==> src/rtl/demux4_seq.sv <==
// Registered 1-to-4 demultiplexer: one input stream steered to four channels,
// each with a one-entry holding register and its own valid/ready handshake.

module demux4_chan #(
  parameter int WIDTH = 1
) (
  input  logic             clk,
  input  logic             rst,
  input  logic             load,
  input  logic [WIDTH-1:0] din,
  input  logic             ready,
  output logic [WIDTH-1:0] dout,
  output logic             valid,
  output logic             acc
);
  // A full slot being drained this cycle can take new data in the same cycle.
  assign acc = !valid || ready;

  always_ff @(posedge clk) begin
    if (rst) begin
      dout  <= '0;
      valid <= 1'b0;
    end else if (load) begin
      dout  <= din;
      valid <= 1'b1;
    end else if (valid && ready) begin
      valid <= 1'b0;
    end
  end
endmodule

module demux4_seq #(
  parameter int WIDTH = 1
) (
  input  logic             clk,
  input  logic             rst,
  input  logic [WIDTH-1:0] in,
  input  logic             in_valid,
  output logic             in_ready,
  input  logic             sel1,
  input  logic             sel0,
  input  logic             auto_en,
  output logic [WIDTH-1:0] out0,
  output logic [WIDTH-1:0] out1,
  output logic [WIDTH-1:0] out2,
  output logic [WIDTH-1:0] out3,
  output logic             valid0,
  output logic             valid1,
  output logic             valid2,
  output logic             valid3,
  input  logic             ready0,
  input  logic             ready1,
  input  logic             ready2,
  input  logic             ready3,
  output logic [1:0]       ptr
);
  localparam int NUM_LANES = 4;

  logic [1:0]                      s;
  logic                            xfer;
  logic [NUM_LANES-1:0]            acc, load, vld, rdy;
  logic [NUM_LANES-1:0][WIDTH-1:0] dat;

  assign s        = auto_en ? ptr : {sel1, sel0};
  assign in_ready = acc[s];
  assign xfer     = in_valid && in_ready;
  assign rdy      = {ready3, ready2, ready1, ready0};

  for (genvar k = 0; k < NUM_LANES; k++) begin : g_lane
    assign load[k] = xfer && (s == 2'(k));

    demux4_chan #(.WIDTH(WIDTH)) u_chan (
      .clk   (clk),
      .rst   (rst),
      .load  (load[k]),
      .din   (in),
      .ready (rdy[k]),
      .dout  (dat[k]),
      .valid (vld[k]),
      .acc   (acc[k])
    );
  end

  assign {out3, out2, out1, out0}         = dat;
  assign {valid3, valid2, valid1, valid0} = vld;

  // Pointer only moves on accepted transfers made in auto mode.
  always_ff @(posedge clk) begin
    if (rst)                 ptr <= 2'd0;
    else if (xfer && auto_en) ptr <= ptr + 2'd1;
  end
endmodule

==> config.mk <==
export PLATFORM = asap7
export DESIGN_NAME = demux4_seq
export DESIGN_NICKNAME = d
export VERILOG_FILES = /design/src/rtl/demux4_seq.sv
export SDC_FILE = /design/constraint.sdc
export NUM_CORES = 1
export LEC_CHECK = 0
export BUFFER_PORTS_ARGS = -buffer_cell BUFx2_ASAP7_75t_R
export CAP_MARGIN = 20
export CELL_PAD_IN_SITES_DETAIL_PLACEMENT = 0
export CELL_PAD_IN_SITES_GLOBAL_PLACEMENT = 1
export CORE_MARGIN = 2
export CORE_UTILIZATION = 39
export CORNER = TC
export DETAILED_ROUTE_END_ITERATION = 7
export PLACE_DENSITY_LB_ADDON = 0.1
export SYNTH_ARGS = -nofsm -noshare
export SYNTH_HDL_FRONTEND = slang
export SYNTH_SLANG_ARGS = --single-unit
export TNS_END_PERCENT = 30
==> constraint.sdc <==
# times in ps, capacitances in fF
create_clock -name clk -period 210 [get_ports clk]
set_input_delay 21 -clock clk [delete_from_list [all_inputs] [get_ports clk]]
set_output_delay 21 -clock clk [all_outputs]
set_load 5 [all_outputs]
[Word-level counts from Yosys, hierarchy flattened]
Index checks and enable logic that the tools add are counted.
Word-level totals
  flip-flop bits (word level): 10
  bits of input ports: 11
  output and inout port bits: 11
  logic and storage cells: 48
Operators by class
  add/subtract/negate cells: 1
  magnitude comparators: 1
  equal/unequal tests: 3
  muxes and demuxes: 11
  reduce and logical (&&, ||, !) cells: 23
Operator list (number)
  $logic_and A1 B1 Y1: 10
  $mux W1: 9
  $reduce_bool A2 Y1: 4
  $eq A2 B2 Y1 const B: 2
  $logic_not A1 Y1: 4
  $logic_or A1 B1 Y1: 4
  $lt A2 B3 Y1 const B: 1
  $add A2 B1 Y2 const B: 1
  $bmux W1 S2: 1
  $eq A2 B1 Y1 const B: 1
  $logic_not A2 Y1: 1
  $mux W2: 1

[Logic depth before layout (Yosys ltp)]
Gate-level depths: netlist of the first run.
  word-level depth: 7
  mapped depth: 6
  mapped depth without buffers: 5

[By module]
Synthesis of the first run repeated with hierarchy kept, for this count alone.
Second synthesis, totals
  cell total of the unflattened synthesis: 75
  area total of the unflattened synthesis: 9.215 sq um
By module, submodules not included
  demux4_chan: instances 4, cells an instance 11, area each 1.356 sq um, seq. area each 0.583 sq um
  demux4_seq: instances 1, cells an instance 31, area each 3.791 sq um, seq. area each 0.583 sq um

[Worst setup path before layout of the first run]
OpenSTA, ideal clock, no wires.
  path kind: reg2out
  start: register ptr[1]
  end: output in_ready
  data arrival time: 192.1 ps
  data required time: 189.0 ps
  path slack: -3.1 ps
  cell stages (with the launch flop): 6
  buffers on the path: 0
  path through: DFFHQNx1 INVx2 AND2x2 OR3x1 AND3x1 AO21x1
On the way
  cells in the longest elaborated chain, start to end: 3
RTL lines
  start, declared: RTL line 55  | output logic [1:0] ptr
  start signal, assigned: RTL line 90  | else if (xfer && auto_en) ptr <= ptr + 2'd1;
  $mux W2: RTL line 64  | assign s = auto_en ? ptr : {sel1, sel0};
  $bmux W1 S2: RTL line 65  | assign in_ready = acc[s];
  $mux W1 (not written as such): RTL line 65
  end, declared: RTL line 39  | output logic in_ready,
No other way between the ends. The select of a mux whose other input is x is not followed.

[Final worst setup path of the first run]
Ends and elaborated chain as after synthesis.

==> impl_metrics.tcl, run 1 <==
set metrics [dict create \
    switching_power_mw 0.0430 \
    dp.cells 145 \
    grt_pass1_vias 808 \
    r2r-start "ptr[1]" \
    power_frac_clock_pct 23.8 \
    fp-row-count 18 \
    cts_root_buffer "BUFx2" \
    cts_buffer_depth 2 \
    grt_pass1_wl_um 369 \
    globalRouteTotalUtil_pct 3.62 \
    timing.hold.ws_ps 0.930 \
    critical_path_class "flop to primary output" \
    synthCells 79 \
    wirelength_um 225 \
    vias 844 \
    intPower_mw 0.0955 \
    dr.pass1.iters 3 \
    dp_hpwl_um 185 \
    start_util_pct 40.8 \
    finalNetCount 127 \
    cts.sinks 10 \
    syn_to_final_growth_pct 40.7 \
    final_common_cell "BUFx2" \
    diodes 0 \
    power.leakage_nw 14.0 \
    gr-total-overflow 0 \
    synth_top_flop_cell "DFFHQNx1" \
    combPwrFrac_pct 31.4 \
    pin_count 22 \
    wl_per_cell_um 1.50 \
    switching_share_pct 31.1 \
    crit_path_start "ptr[1]" \
    synth_area_um2 9.84 \
    cts_tree "built" \
    start_kind "flop" \
    status "complete, but fails checks" \
    synth_top_area_cell "DFFHQNx1" \
    drive_above_1_share_pct 57.0 \
    r2r_slack_ps -7 \
    synth_cell_types 28 \
    cp-end-kind "primary output" \
    layout_min_cycle_time_ps 256 \
    path_clk_slew_ps 19 \
    final_cell_mix "23 x BUFx2, 13 x INVx1, 10 x DFFHQNx1, 10 x BUFx3" \
    holdPathStages 2 \
    instances_no_fill 150 \
    yosysSeqAreaShare_pct 29.6 \
    syn-num-nets 90 \
    dieArea_um2 81.4 \
    synth_top_area_share_pct 29.6 \
    power_density_mw_per_mm2 10000 \
    clock_latency_ps 39 \
    viasPerCell 5.63 \
    tightest_slew_ps 53.2 \
    violations "setup timing" \
    slew_headroom_pct 83.4 \
    grt_max_degree 9 \
    crit_required_ps 189 \
    ys_async_sr_fraction_pct 0 \
    syn_avg_cell_area_um2 0.125 \
    min_path_type "input port to flop" \
    path_max_fanout 3 \
    ant_nets 0 \
    setup_tns_ps -52.9 \
    finalClockSkew_ps 2.50 \
    dieHeight_um 9.02 \
    fin_crit_sh_pct 122 \
    rsz0062_at_grt "true" \
    h-tree-depth 1 \
    coreArea_um2 24.1 \
    synthTopCellsByArea "DFFHQNx1 30%, NAND2x2 5.9%, INVx1 5.8%" \
    pwr-share-seq_pct 44.8 \
    r2r_end "ptr[1]" \
    drc 0 \
    setup_viol 2 \
    max_freq_ghz 3.91 \
    synth_seq_cells 10 \
    gp_congestion 0.492 \
    numCtsBuffers 3 \
    yosys_warnings 1 \
    drt_iter0_drc 20 \
    die_w_um 9.02 \
    worst_slack_ps -45.5 \
    max_cap_viol_count 0 \
    holdCritStartpoint "rst" \
    crit_arrival_ps 235 \
    hold_end "g_lane[2].u_chan.valid" \
    final_max_slew_viol_count 0 \
    portBuffers 21 \
    finalHoldViolations 0 \
    rr_worst_depth 8 \
    ir_worst_vdd_mv 4.34 \
]
==> logic make-up after synthesis <==
family	share of synthesized area [%]
and+or+nand+nor	34.7
buffers and inverters	12.7
AOI/OAI and AO/OA	23.0
DFF	29.6
==> through the flow <==
step,power (mW),cell area [um^2],setup slack (ps),utilization [%]
detailed placement,0.106,13.2,-5.81,54.5
global route,0.143,13.9,-51.6,57.4
finish,0.139,13.9,-45.5,57.4
CTS,0.139,13.6,-45.8,56.5
global placement,0.106,13.2,-3.50,54.5
floorplan,0.0936,9.87,0.941,-
==> area by class of cell <==
cell class                 instances  area, um^2
clock buffer                       3       0.219
timing repair buffer              35        3.06
tap                               36        1.05
fill                             142        10.3
inverter                          16       0.860
multi-input combinational         50        5.74
sequential                        10        2.92
==> synthesized netlist by cell type, drive strengths merged, types with 2 or more instances <==
library cell	instances
DFFHQN	10
BUF	3
AND5	2
NAND2	9
OA21	3
OA211	3
OR2	4
INV	16
AOI21	4
OR3	3
AND3	5
AOI211	2
OR4	3
AND2	4
AO21	2
==> what timing repair did <==
action	in CTS	in global routing
endpoints found under the setup margin	2	5
hold buffers	0	0
gates resized for setup	5	2
setup buffers	1	1
pin swaps	2	2
==> state kept, by name, summed over array words and instances, names as in the netlist <==
name and cells:
g_lane.u_chan.valid 4, ptr 2, g_lane.u_chan.dout 4
==> worst max-delay path, stage by stage (launching register included) <==
cell and delay [ps]:
DFFHQNx1 62, INVx3 15, AND2x4 22, OR3x1 29
AND3x1 19, AO21x2 27, BUFx6f 20
==> power groups by stage <==
stage	logic, mW	clock network, mW	registers (mW)
after global placement	0.0417	0	0.0640
after global routing	0.0455	0.0353	0.0620
after floorplan	0.0295	0	0.0641
after detailed placement	0.0417	0	0.0641
final	0.0436	0.0330	0.0620
after CTS	0.0433	0.0337	0.0620
==> routing by layer <==
layer / routed length, um / vias to the layer above / global-route usage (%)
M5: 15 / 0 / 1.61
M2: 85 / 452 / 6.96
M1: - / 339 / -
M3: 106 / 35 / 7.01
M7: 0 / - / 0
M4: 18 / 18 / 2.16
M6: 0 / 0 / 0
==> worst max-delay path by stage <==
stage                             to  slack [ps]  depth (start not counted)
6_report                    in_ready         -46                          6
4_1_cts                     in_ready         -46                          6
3_5_place_dp                in_ready          -6                          6
2_1_floorplan  g_lane[1].u_chan.dout         0.9                          5
5_1_grt                     in_ready         -52                          6
3_3_place_gp                in_ready          -3                          6
Power figures use the tool's default switching activity.
==> run 2, diff against run 1 <==
--- a/config.mk
+++ b/config.mk
@@ -14,6 +14,7 @@
 export CORNER = TC
 export DETAILED_ROUTE_END_ITERATION = 7
 export PLACE_DENSITY_LB_ADDON = 0.1
+export SETUP_SLACK_MARGIN = 30.0
 export SYNTH_ARGS = -nofsm -noshare
 export SYNTH_HDL_FRONTEND = slang
 export SYNTH_SLANG_ARGS = --single-unit
==> impl_metrics.tcl, run 2 (synthesis gave the netlist of run 1 again) <==
set metrics [dict create \
    min_path_type "input port to flop" \
    gr-total-overflow 0 \
    path_clk_slew_ps 21 \
    h-tree-depth 1 \
    holdPathStages 3 \
    numCtsBuffers 3 \
    wl_m2_um 79 \
    wl_m3_um 100 \
    max_freq_ghz 3.88 \
    top_layer "M5" \
    wirelength_um 216 \
    wl_per_cell_um 1.44 \
    cts_tree "built" \
    viasPerCell 5.35 \
    finalHoldViolations 0 \
    rsz0062_at_grt "true" \
    diodes 0 \
    power_density_mw_per_mm2 10700 \
    path_max_fanout 3 \
    layout_min_cycle_time_ps 258 \
    finalClockSkew_ps 2.34 \
    ir_worst_vdd_mv 5.52 \
    cts_root_buffer "BUFx2" \
    setup_viol 1 \
    multi_input_area_um2 5.86 \
    r2r_end "g_lane[1].u_chan.dout" \
    wl_m4_um 24 \
    r2r-start "ptr[1]" \
    syn_to_final_growth_pct 41.3 \
    finalNetCount 126 \
    critical_path_class "flop to primary output" \
    grt_pass1_wl_um 369 \
    start_util_pct 40.8 \
    portBuffers 21 \
    reg_top3 "g_lane.u_chan.dout (4), g_lane.u_chan.valid (4), ptr (2)" \
    r2r_slack_ps 0.6 \
    cts.sinks 10 \
    drive_above_1_share_pct 58.8 \
    drt_iter0_drc 18 \
    cp-end-kind "primary output" \
    setup_tns_ps -47.5 \
    final_common_cell "BUFx2" \
    p_total_mw 0.149 \
    cts_buffer_depth 2 \
    crit_arrival_ps 237 \
    globalRouteTotalUtil_pct 3.51 \
    worst_slack_ps -47.5 \
    die_w_um 9.02 \
    crit_required_ps 189 \
    clock_latency_ps 40 \
    grt_pass1_vias 812 \
    vias 802 \
    final-seq-area_um2 2.92 \
    fin_crit_sh_pct 123 \
    final_max_slew_viol_count 0 \
    status "complete, but fails checks" \
    dp_hpwl_um 185 \
    gp_congestion 0.500 \
    dieHeight_um 9.02 \
    fill_cells 138 \
    pin_count 22 \
    tightest_slew_ps 46.9 \
    max_cap_viol_count 0 \
    drc 0 \
    dr.pass1.iters 2 \
    violations "setup timing" \
    slew_headroom_pct 85.4 \
    grt_max_degree 9 \
    dieArea_um2 81.4 \
    coreArea_um2 24.1 \
    holdCritStartpoint "ready2" \
    fp-row-count 18 \
    rr_worst_depth 6 \
    power.leakage_nw 13.7 \
    start_kind "flop" \
    hold_end "g_lane[2].u_chan.valid" \
    ant_nets 0 \
    final_cell_mix "23 x BUFx2, 13 x INVx1, 10 x DFFHQNx1, 10 x BUFx3, 6 x NAND2x2" \
]
==> run 2: area by class of cell <==
type                       count  share of cell area [%]
clock buffer                   4                    2.41
timing repair buffer          34                    20.8
sequential                    10                    21.0
multi-input combinational     50                    42.1
inverter                      16                    6.18
tap                           36                    7.55
==> run 2: routing by layer <==
metal	vias up	track usage [%]
M1	338	-
M2	406	6.96
M3	43	6.86
M4	15	2.57
M5	0	0.780
M6	0	0
M7	-	0
==> run 2: critical path, cell delays in order (launching register included) <==
cell	delay [ps]
DFFHQNx1	63
INVx3	15
AND2x4	22
OR3x1	31
AND3x1	18
AO21x2	26
BUFx6f	20
==> run 2: how the worst max path moves through the flow <==
stage,start,to,slack [ps]
finish,ptr[1],in_ready,-48
global route,ptr[1],in_ready,-56
CTS,ptr[1],in_ready,-47
detailed placement,ptr[1],in_ready,-5
global placement,auto_en,in_ready,-4
floorplan,ptr[1],in_ready,2
==> run 2: per-stage QoR <==
| stage | setup WS (ps) | instance area, um^2 | utilization [%] | std cells | hold slack [ps] |
|---|---|---|---|---|---|
| after floorplan | 2.07 | 9.93 | - | 79 | 40.3 |
| after global placement | -3.54 | 13.1 | 54.3 | 144 | 45.3 |
| final | -47.5 | 13.9 | 57.6 | 150 | 12.1 |
| after CTS | -47.4 | 13.7 | 56.8 | 149 | 11.1 |
| after detailed placement | -4.84 | 13.1 | 54.3 | 144 | 45.5 |
| after global routing | -56.3 | 13.9 | 57.6 | 150 | 11.3 |
==> run 2: report_power, final <==
part,switching [mW],internal (mW),total [mW]
sequential,0.00171,0.0602,0.0619
clock,0.0202,0.0233,0.0434
combinational,0.0232,0.0203,0.0435
==> run 2: timing repair <==
item / 4_1_cts / 5_1_grt
setup buffers: 0 / 1
pin swaps: 7 / 14
gates resized for setup: 6 / 2
gates cloned: 0 / 0
endpoints found under the hold margin: 2 / 0
setup endpoints to repair: 11 / 11
hold buffers: 1 / 0
==> run 3, diff against run 2 <==
==> constraint.sdc (replaced) <==
# times in ps, capacitances in fF
create_clock -name clk -period 210 [get_ports clk]
set_input_delay 21 -clock clk [delete_from_list [all_inputs] [get_ports clk]]
set_output_delay 21 -clock clk [all_outputs]
set_load 0.5 [all_outputs]
==> impl_metrics.tcl, run 3 (synthesis gave the netlist of run 1 again) <==
set metrics [dict create \
    status "complete, but fails checks" \
    violations "setup timing" \
    coreArea_um2 24.1 \
    ant_nets 0 \
    finalClockSkew_ps 2.75 \
    dr.pass1.iters 3 \
    path_max_fanout 3 \
    holdCritStartpoint "ready2" \
    h-tree-depth 1 \
    wirelength_um 223 \
    dieArea_um2 81.4 \
    clock_latency_ps 40 \
    cp-end-kind "primary output" \
    max_cap_viol_count 0 \
    vias 816 \
    grt_pass1_vias 787 \
    ir_worst_vdd_mv 5.47 \
    switching_power_mw 0.0397 \
    power_frac_clock_pct 31.1 \
    instances_no_fill 149 \
    final_max_slew_viol_count 0 \
    pin_count 22 \
    dp.cells 138 \
    worst_slack_ps -40.0 \
    fp-row-count 18 \
    power.leakage_nw 13.7 \
    placed_cell_area_um2 12.5 \
    start_util_pct 40.8 \
    cts.sinks 10 \
    grt_max_degree 9 \
    switching_share_pct 27.9 \
    gp_congestion 0.497 \
    multi_input_area_um2 5.79 \
    holdPathStages 3 \
    cts_buffer_depth 2 \
    dp_hpwl_um 185 \
    cts_tree "built" \
    r2r-start "ptr[1]" \
    finalHoldViolations 0 \
    dieHeight_um 9.02 \
    crit_required_ps 189 \
    min_path_type "input port to flop" \
    drt_iter0_drc 7 \
    drive_above_1_share_pct 57.5 \
    place_ws_ps 4.93 \
    gr-total-overflow 0 \
    setup_viol 3 \
    rr_worst_depth 8 \
    drc 0 \
    reg_top3 "g_lane.u_chan.dout (4), g_lane.u_chan.valid (4), ptr (2)" \
    final_cell_mix "23 x BUFx2, 13 x INVx1, 10 x DFFHQNx1" \
    fin_area_um2 13.8 \
    portBuffers 21 \
    final-seq-area_um2 2.92 \
    power_density_mw_per_mm2 10300 \
    tightest_slew_ps 41.1 \
    p_total_mw 0.142 \
    numCtsBuffers 3 \
    cts_root_buffer "BUFx2" \
    max_freq_ghz 4.00 \
    start_kind "flop" \
    setup_tns_ps -53.4 \
    finalNetCount 125 \
    layout_min_cycle_time_ps 250 \
    final_common_cell "BUFx2" \
    die_w_um 9.02 \
    grt_pass1_wl_um 351 \
    combPwrFrac_pct 25.4 \
    diodes 0 \
    path_clk_slew_ps 22 \
    viasPerCell 5.48 \
    rsz0062_at_grt "true" \
    crit_arrival_ps 229 \
    slew_headroom_pct 87.1 \
    pwr-share-seq_pct 43.5 \
    fin_crit_sh_pct 119 \
    globalRouteTotalUtil_pct 3.43 \
    fill_cells 143 \
    syn_to_final_growth_pct 39.9 \
    critical_path_class "flop to primary output" \
    crit_path_start "ptr[1]" \
    wl_per_cell_um 1.50 \
    intPower_mw 0.102 \
]
-- run 3: cell types whose count changed in the layout (fill, tap and decap cells not counted), sizes merged --
cell	before	now
BUF	38	37
-- run 3: cell type report --
class,instances,area share (%)
sequential,10,21.2
tap,36,7.63
clock buffer,4,2.44
timing repair buffer,33,20.6
multi-input combinational,50,42.1
inverter,16,6.14
-- run 3: stage by stage --
stage	util (%)	hold slack [ps]
floorplan	-	40.3
global placement	51.8	45.2
detailed placement	51.8	45.9
CTS	55.5	9.62
global route	57.0	9.34
finish	57.0	10.5
-- run 3: critical path, cell delays in order, from the launching register on --
cell and delay, ps:
DFFHQNx1 60, INVx2 16, AND2x2 25, OR3x1 30, AND3x1 19, AO21x1 22
BUFx3 17
-- run 3: worst paths after layout --
check,slack [ps],end
max,-40,in_ready
max reg2reg,-9,ptr[1]
min reg2reg,59,g_lane[0].u_chan.dout
min,11,g_lane[2].u_chan.valid
-- run 3: routing by layer --
metal	vias to the layer above	GRT usage [%]	routed length [um]
M1	336	-	-
M2	412	5.95	76
M3	51	6.78	103
M4	17	2.72	26
M5	0	1.40	16
M6	0	0	0
M7	-	0	0
-- run 3: repair_timing --
item                                   in CTS  in global routing
gates resized for setup                     3                  4
hold buffers                                1                  0
gates cloned                                0                  0
setup buffers                               4                  2
endpoints found under the hold margin       4                  0
setup endpoints to repair                  12                 13
pin swaps                                   9                  3
-- run 3: power groups by stage --
stage / combinational [mW] / clock, mW / sequential [mW]
after CTS: 0.0354 / 0.0453 / 0.0619
after global placement: 0.0331 / 0 / 0.0642
after floorplan: 0.0236 / 0 / 0.0641
after detailed placement: 0.0331 / 0 / 0.0642
after global routing: 0.0380 / 0.0469 / 0.0620
final: 0.0361 / 0.0442 / 0.0618
